### src/rtl/damage_controller.sv
// Damage bookkeeping for one player and three enemies, driven once per collision pass.
// Optional build macro: DAMAGE_REGEN_EN (slow player HP regeneration on frame_tick).
module damage_controller #(
    parameter int PLAYER_HP     = 6,
    parameter int ENEMY_HP      = 3,
    parameter int INVULN_FRAMES = 60,
    parameter int STUN_FRAMES   = 20,
    parameter int REGEN_FRAMES  = 240
) (
    input  logic       clock,
    input  logic       reset,
    input  logic       init,
    input  logic       frame_tick,
    input  logic       collision_done,
    input  logic [2:0] c_e_collision,
    input  logic [2:0] e_hit,
    output logic [2:0] player_hp,
    output logic       player_invuln,
    output logic [2:0] enemy_alive,
    output logic [2:0] enemy_stun,
    output logic       game_over,
    output logic       all_cleared,
    output logic       update_done
);

    localparam logic [2:0] PLAYER_HP_INIT = 3'(PLAYER_HP);
    localparam logic [2:0] ENEMY_HP_INIT  = 3'(ENEMY_HP);
    localparam logic [7:0] INVULN_LOAD    = 8'(INVULN_FRAMES);
    localparam logic [7:0] STUN_LOAD      = 8'(STUN_FRAMES);

    typedef enum logic [2:0] {
        S_IDLE,
        S_LATCH,
        S_ENEMY0,
        S_ENEMY1,
        S_ENEMY2,
        S_PLAYER,
        S_DONE
    } state_t;

    state_t     state_reg, state_next;
    logic       done_prev_reg;
    logic       done_edge;
    logic [2:0] col_latch_reg;
    logic [2:0] hit_latch_reg;
    logic [2:0] enemy_sel;
    logic       player_step;
    logic       player_dmg;
    logic       regen_fire;

    logic [2:0] hp_reg;
    logic [7:0] invuln_reg;
    logic       game_over_reg;

    assign done_edge = collision_done & ~done_prev_reg;

    always_ff @(posedge clock or negedge reset) begin
        if (!reset) begin
            state_reg     <= S_IDLE;
            done_prev_reg <= 1'b0;
        end else if (init) begin
            state_reg     <= S_IDLE;
            done_prev_reg <= 1'b0;
        end else begin
            state_reg     <= state_next;
            done_prev_reg <= collision_done;
        end
    end

    always_comb begin
        state_next  = state_reg;
        enemy_sel   = 3'b000;
        player_step = 1'b0;
        update_done = 1'b0;
        case (state_reg)
            S_IDLE:   if (done_edge && !game_over_reg) state_next = S_LATCH;
            S_LATCH:  state_next = S_ENEMY0;
            S_ENEMY0: begin enemy_sel = 3'b001; state_next = S_ENEMY1; end
            S_ENEMY1: begin enemy_sel = 3'b010; state_next = S_ENEMY2; end
            S_ENEMY2: begin enemy_sel = 3'b100; state_next = S_PLAYER; end
            S_PLAYER: begin player_step = 1'b1; state_next = S_DONE; end
            S_DONE:   begin update_done = 1'b1; state_next = S_IDLE; end
            default:  state_next = S_IDLE;
        endcase
    end

    // Inputs are frozen for the whole pass so late changes cannot leak in.
    always_ff @(posedge clock or negedge reset) begin
        if (!reset) begin
            col_latch_reg <= 3'b000;
            hit_latch_reg <= 3'b000;
        end else if (init) begin
            col_latch_reg <= 3'b000;
            hit_latch_reg <= 3'b000;
        end else if (state_reg == S_LATCH) begin
            col_latch_reg <= c_e_collision;
            hit_latch_reg <= e_hit;
        end
    end

    genvar gi;
    generate
        for (gi = 0; gi < 3; gi++) begin : g_enemy
            logic [2:0] ehp_reg;
            logic [7:0] stun_reg;
            logic       alive_reg;
            logic       hit_now;

            assign hit_now = enemy_sel[gi] & hit_latch_reg[gi] & alive_reg & (stun_reg == 8'd0);

            always_ff @(posedge clock or negedge reset) begin
                if (!reset) begin
                    ehp_reg   <= ENEMY_HP_INIT;
                    stun_reg  <= 8'd0;
                    alive_reg <= 1'b1;
                end else if (init) begin
                    ehp_reg   <= ENEMY_HP_INIT;
                    stun_reg  <= 8'd0;
                    alive_reg <= 1'b1;
                end else if (hit_now) begin
                    // The killing blow also drops the stun so a dead enemy reports no stun.
                    if (ehp_reg <= 3'd1) begin
                        ehp_reg   <= 3'd0;
                        alive_reg <= 1'b0;
                        stun_reg  <= 8'd0;
                    end else begin
                        ehp_reg  <= ehp_reg - 3'd1;
                        stun_reg <= STUN_LOAD;
                    end
                end else if (frame_tick && stun_reg != 8'd0) begin
                    stun_reg <= stun_reg - 8'd1;
                end
            end

            assign enemy_alive[gi] = alive_reg;
            assign enemy_stun[gi]  = (stun_reg != 8'd0);
        end
    endgenerate

    assign player_dmg = player_step & (|(col_latch_reg & enemy_alive)) & (invuln_reg == 8'd0);

`ifdef DAMAGE_REGEN_EN
    logic [7:0] regen_reg;

    assign regen_fire = frame_tick & ~game_over_reg & (hp_reg < PLAYER_HP_INIT)
                      & (({1'b0, regen_reg} + 9'd1) == 9'(REGEN_FRAMES));

    always_ff @(posedge clock or negedge reset) begin
        if (!reset) begin
            regen_reg <= 8'd0;
        end else if (init) begin
            regen_reg <= 8'd0;
        end else if (player_dmg || hp_reg >= PLAYER_HP_INIT) begin
            regen_reg <= 8'd0;
        end else if (frame_tick && !game_over_reg) begin
            regen_reg <= regen_fire ? 8'd0 : regen_reg + 8'd1;
        end
    end
`else
    assign regen_fire = 1'b0;
`endif

    always_ff @(posedge clock or negedge reset) begin
        if (!reset) begin
            hp_reg        <= PLAYER_HP_INIT;
            invuln_reg    <= 8'd0;
            game_over_reg <= 1'b0;
        end else if (init) begin
            hp_reg        <= PLAYER_HP_INIT;
            invuln_reg    <= 8'd0;
            game_over_reg <= 1'b0;
        end else if (player_dmg) begin
            // Damage takes precedence over both timer decrement and regeneration.
            invuln_reg <= INVULN_LOAD;
            hp_reg     <= (hp_reg == 3'd0) ? 3'd0 : hp_reg - 3'd1;
            if (hp_reg <= 3'd1) game_over_reg <= 1'b1;
        end else begin
            if (frame_tick && invuln_reg != 8'd0) invuln_reg <= invuln_reg - 8'd1;
            if (regen_fire) hp_reg <= hp_reg + 3'd1;
        end
    end

    assign player_hp     = hp_reg;
    assign player_invuln = (invuln_reg != 8'd0);
    assign game_over     = game_over_reg;
    assign all_cleared   = (enemy_alive == 3'b000);

endmodule

### config.mk
export PLATFORM = ihp-sg13g2
export DESIGN_NAME = damage_controller
export DESIGN_NICKNAME = d
export VERILOG_FILES = /design/src/rtl/damage_controller.sv
export SDC_FILE = /design/constraint.sdc
export NUM_CORES = 1
export LEC_CHECK = 0
export BUFFER_PORTS_ARGS = -buffer_cell sg13g2_buf_2
export CAP_MARGIN = 20
export CORE_MARGIN = 22
export CORE_UTILIZATION = 40
export CTS_CLUSTER_SIZE = 4
export DETAILED_ROUTE_END_ITERATION = 16
export GPL_TIMING_DRIVEN = 0
export RECOVER_POWER = 50
export SYNTH_ARGS = -nofsm -noshare
export SYNTH_HDL_FRONTEND = slang
export SYNTH_SLANG_ARGS = --single-unit
### constraint.sdc
create_clock -name clock -period 1.5 [get_ports clock]
set_input_delay 0.3 -clock clock [delete_from_list [all_inputs] [get_ports clock]]
set_output_delay 0.3 -clock clock [all_outputs]
set_load 0.05 [all_outputs]
Word level (Yosys, flattened, before mapping)
Index checks and enable logic that the tools add are counted.
- bitwise logic cells: 14
- eq/ne operators: 7
- add/subtract/negate cells: 8
- order comparisons: 4
- multiply operators: 0
- reductions and logical operators: 35
- shifts and indexed selects: 0
- muxes and demuxes: 50
- div/mod/pow operators: 0
- operator list (cell ; number):
    8-bit two-way mux ; 12
    3-bit two-way mux ; 18
    8-bit logical NOT ; 4
    8-bit nonzero test ; 4
    8-bit by 1-bit subtractor with 8-bit output, second input constant ; 4
    3-bit case mux with 6 select lines ; 1
    2-bit nonzero test ; 9
    1-bit two-way mux ; 15
    5-bit two-way mux ; 3
    1-bit bitwise AND ; 12
    3-bit by 1-bit less-or-equal comparator with 1-bit output, second input constant ; 4
    3-bit nonzero test ; 4
    3-bit by 1-bit subtractor with 3-bit output, second input constant ; 4
    3-bit == test, second input constant ; 3
    3-bit logical NOT ; 3
    3-bit case mux with 3 select lines ; 1
    2-bit AND reduction ; 4
    3-bit by 2-bit == test with 1-bit output, second input constant ; 2
    1-bit logical AND ; 5
    3-bit bitwise AND ; 1
    3-bit by 1-bit == test with 1-bit output, second input constant ; 1
    3-bit != test, second input constant ; 1
    3-bit OR reduction ; 1
    1-bit logical NOT ; 1
    1-bit NOT ; 1
- memory bits (read-only): 0
- input port bits: 11
- logic and storage cells: 134
- bits in latches: 0
- output and inout bits: 13
- bits in writable memories: 0
- bits in registers: 58
- memories: 0

Depth between registers and ports, before layout
Gate-level depths: netlist of run 1.
- word-level depth: 7
- depth in mapped cells: 6
- mapped depth without buffers: 5

Worst setup path after synthesis of run 1
No wires, ideal clock.
- path type: reg2reg
- start point: reg g_enemy[1].stun_reg[1]
- end point: reg g_enemy[1].stun_reg[2]
- arrival: 980 ps
- setup time: 125 ps
- path buffers: 0
- setup slack: 395 ps
- stages on the path, launching flop included: 6
- clock period less this slack: 1105 ps
- data required time: 1375 ps
- path through: dfrbpq_1 > or4_1 > nor4_2 > a21oi_2 > a22oi_1 > o21ai_1
- cells in the longest elaborated chain, start to end: 4
- elaborated cells between the ends (all ways): 9
- those cells by class: add/sub: 1; mux: 3; bitwise: 1; reduce/logical: 4
- ends and longest elaborated chain (item ; line ; text):
    start, declared ; 105 ; logic [7:0] stun_reg;
    start signal, assigned ; 131 ; stun_reg <= stun_reg - 8'd1;
    8-bit by 1-bit subtractor with 8-bit output or 8-bit logical NOT (tied branches) ; 131, 109 ;
    8-bit two-way mux or 1-bit bitwise AND (tied branches) ; 130, 109 ;
    8-bit two-way mux ; 120 ; end else if (hit_now) begin
    8-bit two-way mux ; 116 ; end else if (init) begin
Several ways; a longest one is shown, not always the timed one. The select of a mux whose other input is x is not followed.
A chain may end at the register's enable or synchronous reset.

Final worst setup path of run 1
- start point: reg g_enemy[0].stun_reg[1]
- end point: out enemy_stun[0]
- cells in the longest elaborated chain, start to end: 1
- ends and longest elaborated chain (item ; line ; text):
    start, declared ; 105 ;
    start signal, assigned ; 131 ;
    8-bit nonzero test ; 136 ; assign enemy_stun[gi] = (stun_reg != 8'd0);
    end, declared ; 20 ; output logic [2:0] enemy_stun,
No other way between the ends.

==> run_results.csv, run 1 <==
group,metric,value,unit
timing,clock.fmax,710,MHz
die,dieHeight,161,um
global_routing,grt_max_degree,17,
detailed_routing,first_pass_iters,4,
die,rows,30,
global_routing,grtUsageTotal,5.16,%
logic_synthesis,synth_cell_types,31,
timing,fin_crit,1.41,ns
clock_tree,htree_levels,4,
setup_path,cp_slowest_cell,"dfrbpq_1",
setup_path,worstSetupPathType,"flop to primary output",
setup_path,cp_max_fo,5,
logic_synthesis,synth_cells,327,
die,die_w,161,um
detailed_routing,viasPerCell,6.37,
detailed_routing,dr_total_vias,2498,
setup_path,cp-start-kind,"flop",
clock_tree,clk_latency,0.33,ns
logic_synthesis,yosysWarningCount,1,
detailed_routing,dr_wl_metal4,207,um
run,drv_cap,0,
timing,drv_fanout,1,
power_and_ir_drop,ir_worst_vdd,6080,uV
placed_design,dp_hpwl,6870,um
timing,relSlewSlack,83.7,%
timing,tns,0,ns
setup_path,crit_arrival,1.11,ns
hold_path,hold_class,"input pin to flop",
detailed_routing,wl_per_cell,23.5,um
detailed_routing,drc,0,
setup_path,required,1.20,ns
outcome,run_status,"finished with violations",
logic_synthesis,synth-seq-cells,58,
placed_design,place.gp.congestion,0.505,
global_routing,grt-ovfl-total,0,
timing,finalSetupViolCount,0,
clock_tree,clk_pin_slew_worst_paths,0.03,ns
outcome,violations,"max-fanout violations",
cells_and_area,fin_nets,399,
logic_synthesis,synth_nets,338,
power_and_ir_drop,p_leak,0.464,uW
die,design.die.area,0.0258,mm^2
placed_design,io_buffers,22,
die,start_util,41.3,%
global_routing,grt_pass1_wl,15200,um
setup_path,max_stage_delay,0.22,ns
cells_and_area,syn_to_final_growth,14.5,%
setup_path,end_kind,"primary output",
power_and_ir_drop,power_density,840,mW/mm^2
logic_synthesis,yosysSeqAreaShare,52.2,%
timing,worstMarginPinSlew,0.409,ns
die,taps,0,
clock_tree,cts_tree,"done",
setup_path,cp_cell_sequence,"nor4_2 -> and2_1 -> inv_1 -> buf_2",
cells_and_area,largest_register_ffs,24,
clock_tree,root_buffer,"buf_4",
global_routing,grt_antenna_before_repair,0,
cells_and_area,final_common_cell,"dfrbpq_1",
die,core_area,0.0132,mm^2
logic_synthesis,syn_avg_cell_area,16.7,um^2
timing,maxSlewViolCount,0,
clock_tree,clockBufferDepth,2,
die,ioPinCount,24,
detailed_routing,drt-total-wl,9220,um
clock_tree,cts.sinks,58,
clock_tree,cts_buffers,17,
clock_tree,postCtsHoldBufs,0,
setup_path,worst_r2r_path_depth,7,
timing,hold_viol_final,0,
timing,skew,0.00406,ns
detailed_routing,wirelength_metal2,4730,um
timing,post-route-period-util,93.9,%
cells_and_area,drive_above_1_share,13.3,%
global_routing,grt_pass1_vias,2551,
hold_path,min_path_cells,3,
detailed_routing,route.metal3.wl,4280,um
detailed_routing,drt_iter0_markers,89,
detailed_routing,ant_nets,0,
logic_synthesis,netlist_area,0.00545,mm^2
cells_and_area,final_cell_mix,"dfrbpq_1 (58), a21oi_1 (33), nor2_1 (30)",
timing,rsz0062_at_grt,"no",
cells_and_area,num_antenna_cells,0,
cells_and_area,finish.utilization,47.3,%
-- where the power goes --
group | internal, uW | total [uW] | switching (uW)
logic | 595 | 1340 | 749
clock network | 814 | 1270 | 452
registers | 2450 | 2630 | 184
-- critical path: cells and delay by family (launching register included) --
family | cells | cell delay [ns]
and+or+nand+nor | 2 | 0.37
DFF | 1 | 0.22
buffers and inverters | 2 | 0.17
-- repair_timing --
| item | 4_1_cts | 5_1_grt |
|---|---|---|
| gates cloned | 0 | 0 |
| setup buffers | 1 | 1 |
| pin swaps | 1 | 1 |
| setup endpoints to repair | 1 | 2 |
| gates resized for setup | 0 | 2 |
| endpoints found under the hold margin | 0 | 0 |
-- synthesized netlist by cell type --
cell type  number  area (um^2)
dfrbpq_1       58         2840
a21oi_1        33          299
nor2_1         30          218
nand2_1        25          181
inv_1          21          114
o21ai_1        19          172
and2_1         16          145
nor3_1         16          145
nor2b_1        14          127
nor4_1         11          120
nand2b_1       10         90.7
buf_1           8         58.1
mux2_1          8          145
xnor2_1         8          116
nand3b_1        6         76.2
a21o_1          5         63.5
and3_1          5         63.5
nand3_1         5         45.4
nor4_2          5          109
or4_1           4         58.1
a221oi_1        3         43.5
and4_1          3         43.5
buf_2           3         27.2
a22oi_1         2         21.7
nand4_1         2         21.8
or3_1           2         25.4
a21oi_2         1         14.5
buf_8           1         23.6
nor3_2          1         16.3
or2_1           1         9.07
or2_2           1         10.9
-- per-stage QoR --
stage / total power [uW] / cells / hold WS [ns] / cell area [um^2] / worst slack (ns)
2_1_floorplan: 3650 / 327 / 0.262 / 5450 / 0.395
3_3_place_gp: 3930 / 349 / 0.277 / 5650 / 0.177
3_5_place_dp: 3960 / 367 / 0.282 / 5780 / 0.0105
4_1_cts: 5250 / 391 / 0.125 / 6210 / 0.0251
5_1_grt: 5490 / 392 / 0.112 / 6240 / 0.00139
6_report: 5240 / 392 / 0.140 / 6240 / 0.0913
-- cell families after synthesis --
logic type / count (synthesis) / share of synthesized area, %
multiplexers: 8 / 2.66
AO/OA/AOI/OAI: 63 / 11.3
AND/OR/NAND/NOR: 157 / 27.6
flip-flops: 58 / 52.2
buffers and inverters: 33 / 4.10
XOR/XNOR: 8 / 2.13
-- area by class of cell --
cell class	count	area, um^2
inverters	21	114
fillers	773	6940
clock buffers	17	392
flip-flops and latches	58	2840
clock inverters	6	32.7
plain buffers	12	109
repair buffers	42	343
multi-input cells	236	2400
-- metal layers --
| metal | part of all wire, % | GRT usage, % | up-vias |
|---|---|---|---|
| Metal5 | 0 | 0 | - |
| Metal4 | 2.2 | 0 | 0 |
| Metal3 | 46 | 8.18 | 30 |
| Metal2 | 51 | 13.0 | 1160 |
| Metal1 | - | - | 1308 |
-- path summary, 6_finish.rpt --
check	start	end	slack (ns)
worst min register to register	g_enemy[1].ehp_reg[2]	g_enemy[1].ehp_reg[2]	0.29
worst max-delay path	g_enemy[0].stun_reg[1]	enemy_stun[0]	0.09
worst max register to register	invuln_reg[0]	player_hp[1]	0.12
max in group asynchronous	reset	col_latch_reg[0]	0.69
worst min-delay path	e_hit[2]	hit_latch_reg[2]	0.14
min in group asynchronous	reset	g_enemy[0].ehp_reg[2]	0.46
No activity file was read; power rests on OpenSTA's default activity.
==> inputs of run 2 (changes only) <==
--- a/config.mk
+++ b/config.mk
@@ -7,7 +7,7 @@
 export LEC_CHECK = 0
 export BUFFER_PORTS_ARGS = -buffer_cell sg13g2_buf_2
 export CAP_MARGIN = 20
-export CORE_MARGIN = 22
+export CORE_MARGIN = 20
 export CORE_UTILIZATION = 40
 export CTS_CLUSTER_SIZE = 4
 export DETAILED_ROUTE_END_ITERATION = 16
==> run 2 against run 1 <==
Against the previous run: largest cell class unchanged; fmax shrank 2.5%; the flow still finishes with violations (max-fanout violations); power increased by 0.34%; via count is 0.24% lower; sequential power about the same; highest routed layer unchanged.
==> run_results.csv, run 2 (synthesis gave the netlist of run 1 again) <==
group,metric,value,unit
detailed_routing,drt_iter0_markers,106,
clock_tree,cts_tree,"done",
clock_tree,clockBufferDepth,2,
die,die_w,157,um
setup_path,rrSetupSlack,0.12,ns
global_routing,grt_pass1_wl,15400,um
placed_design,io_buffers,22,
timing,skew,0.00317,ns
global_routing,grtUsageTotal,5.60,%
cells_and_area,drive_above_1_share,13.5,%
setup_path,cp_max_fo,8,
cells_and_area,final_cell_mix,"dfrbpq_1 (58), a21oi_1 (33), nor2_1 (30)",
clock_tree,htree_levels,4,
timing,tns,0,ns
cells_and_area,stdcell_count,392,
timing,timing.hold.ws,0.137,ns
detailed_routing,drc,0,
die,dieHeight,157,um
power_and_ir_drop,p_leak,0.461,uW
cells_and_area,num-fill-cells,783,
setup_path,crit_arrival,1.14,ns
clock_tree,clk_latency,0.32,ns
placed_design,place_inst,367,
setup_path,max_stage_delay,0.25,ns
detailed_routing,viasPerCell,6.36,
timing,drv_fanout,1,
die,ioPinCount,24,
placed_design,dp_hpwl,6860,um
detailed_routing,wl_per_cell,24.2,um
setup_path,end_kind,"primary output",
cells_and_area,postLayoutCellArea,0.00625,mm^2
placed_design,place_area,0.00578,mm^2
power_and_ir_drop,ir_worst_vdd,6150,uV
cells_and_area,syn_to_final_growth,14.7,%
detailed_routing,dr_total_vias,2492,
hold_path,hold_class,"input pin to flop",
timing,relSlewSlack,85.7,%
detailed_routing,first_pass_iters,4,
setup_path,cp-start-kind,"flop",
outcome,violations,"max-fanout violations",
global_routing,grt-ovfl-total,0,
timing,finalSetupViolCount,0,
setup_path,worstSetupPathType,"flop to primary output",
die,start_util,41.3,%
setup_path,cp_slowest_cell,"dfrbpq_1",
die,design.die.area,0.0246,mm^2
die,rows,30,
timing,fin_crit,1.44,ns
clock_tree,root_buffer,"buf_4",
timing,clock.fmax,692,MHz
setup_path,required,1.20,ns
placed_design,place.gp.congestion,0.505,
global_routing,grt_max_degree,17,
outcome,run_status,"finished with violations",
timing,post-route-period-util,96.3,%
cells_and_area,largest_register_ffs,24,
cells_and_area,fin_nets,399,
cells_and_area,num_antenna_cells,0,
clock_tree,cts_buffers,17,
run,drv_cap,0,
cells_and_area,final_common_cell,"dfrbpq_1",
global_routing,grt_pass1_vias,2585,
clock_tree,clk_pin_slew_worst_paths,0.03,ns
detailed_routing,drt-total-wl,9480,um
clock_tree,cts.sinks,58,
cells_and_area,finish.utilization,47.4,%
timing,worstMarginPinSlew,0.360,ns
global_routing,grt_antenna_before_repair,0,
die,core_area,0.0132,mm^2
timing,maxSlewViolCount,0,
power_and_ir_drop,power_density,842,mW/mm^2
die,taps,0,
timing,hold_viol_final,0,
setup_path,cp_cell_sequence,"nor4_2 -> and2_1 -> inv_1 -> buf_2",
detailed_routing,ant_nets,0,
run 2: worst max-delay path: cells and delay by family, from the launching register on:
kind	cells	cell delay [ns]
simple gates	2	0.38
flops	1	0.25
buf+inv	2	0.19
run 2: worst paths after layout:
| check | from | to | cells past startpoint |
|---|---|---|---|
| max in group asynchronous | reset | done_prev_reg | 4 |
| worst min register to register | g_enemy[2].ehp_reg[2] | g_enemy[2].ehp_reg[2] | 2 |
| worst max register to register | state_reg[2] | g_enemy[0].stun_reg[4] | 6 |
| worst min-delay path | collision_done | done_prev_reg | 3 |
| worst max-delay path | g_enemy[0].stun_reg[4] | enemy_stun[0] | 4 |
| min in group asynchronous | reset | invuln_reg[1] | 3 |
run 2: power breakdown:
group	internal [uW]	switching, uW	total, uW
Sequential	2450	194	2640
Clock	813	451	1260
Combinational	602	751	1350
run 2: stage by stage:
step                      total power, uW  setup slack (ns)
final                                5260            0.0557
after global routing                 5500           -0.0207
after CTS                            5250           0.00342
after detailed placement             3970           -0.0364
after global placement               3920             0.165
after floorplan                      3650             0.395
run 2: metal layers:
layer | up-vias | GRT usage, % | wire length, um
Metal5 | - | 0 | 0
Metal4 | 0 | 0 | 210
Metal3 | 38 | 9.05 | 4360
Metal2 | 1146 | 13.9 | 4910
Metal1 | 1308 | - | -
run 2: repair_timing:
| item | in CTS | in global routing |
|---|---|---|
| endpoints found under the hold margin | 0 | 0 |
| setup endpoints to repair | 1 | 3 |
| hold buffers | 0 | 0 |
| pin swaps | 1 | 1 |
| resized for setup | 0 | 3 |
| gates cloned | 0 | 0 |
| setup buffers | 1 | 1 |
run 2: area by class of cell:
type / count / area (um^2) / share of cell area, %
sequential: 58 / 2840 / 45.5
timing repair buffer: 42 / 343 / 5.49
buffer: 12 / 109 / 1.74
inverter: 21 / 114 / 1.83
clock buffer: 17 / 392 / 6.27
multi-input combinational: 236 / 2410 / 38.7
clock inverter: 6 / 32.7 / 0.523
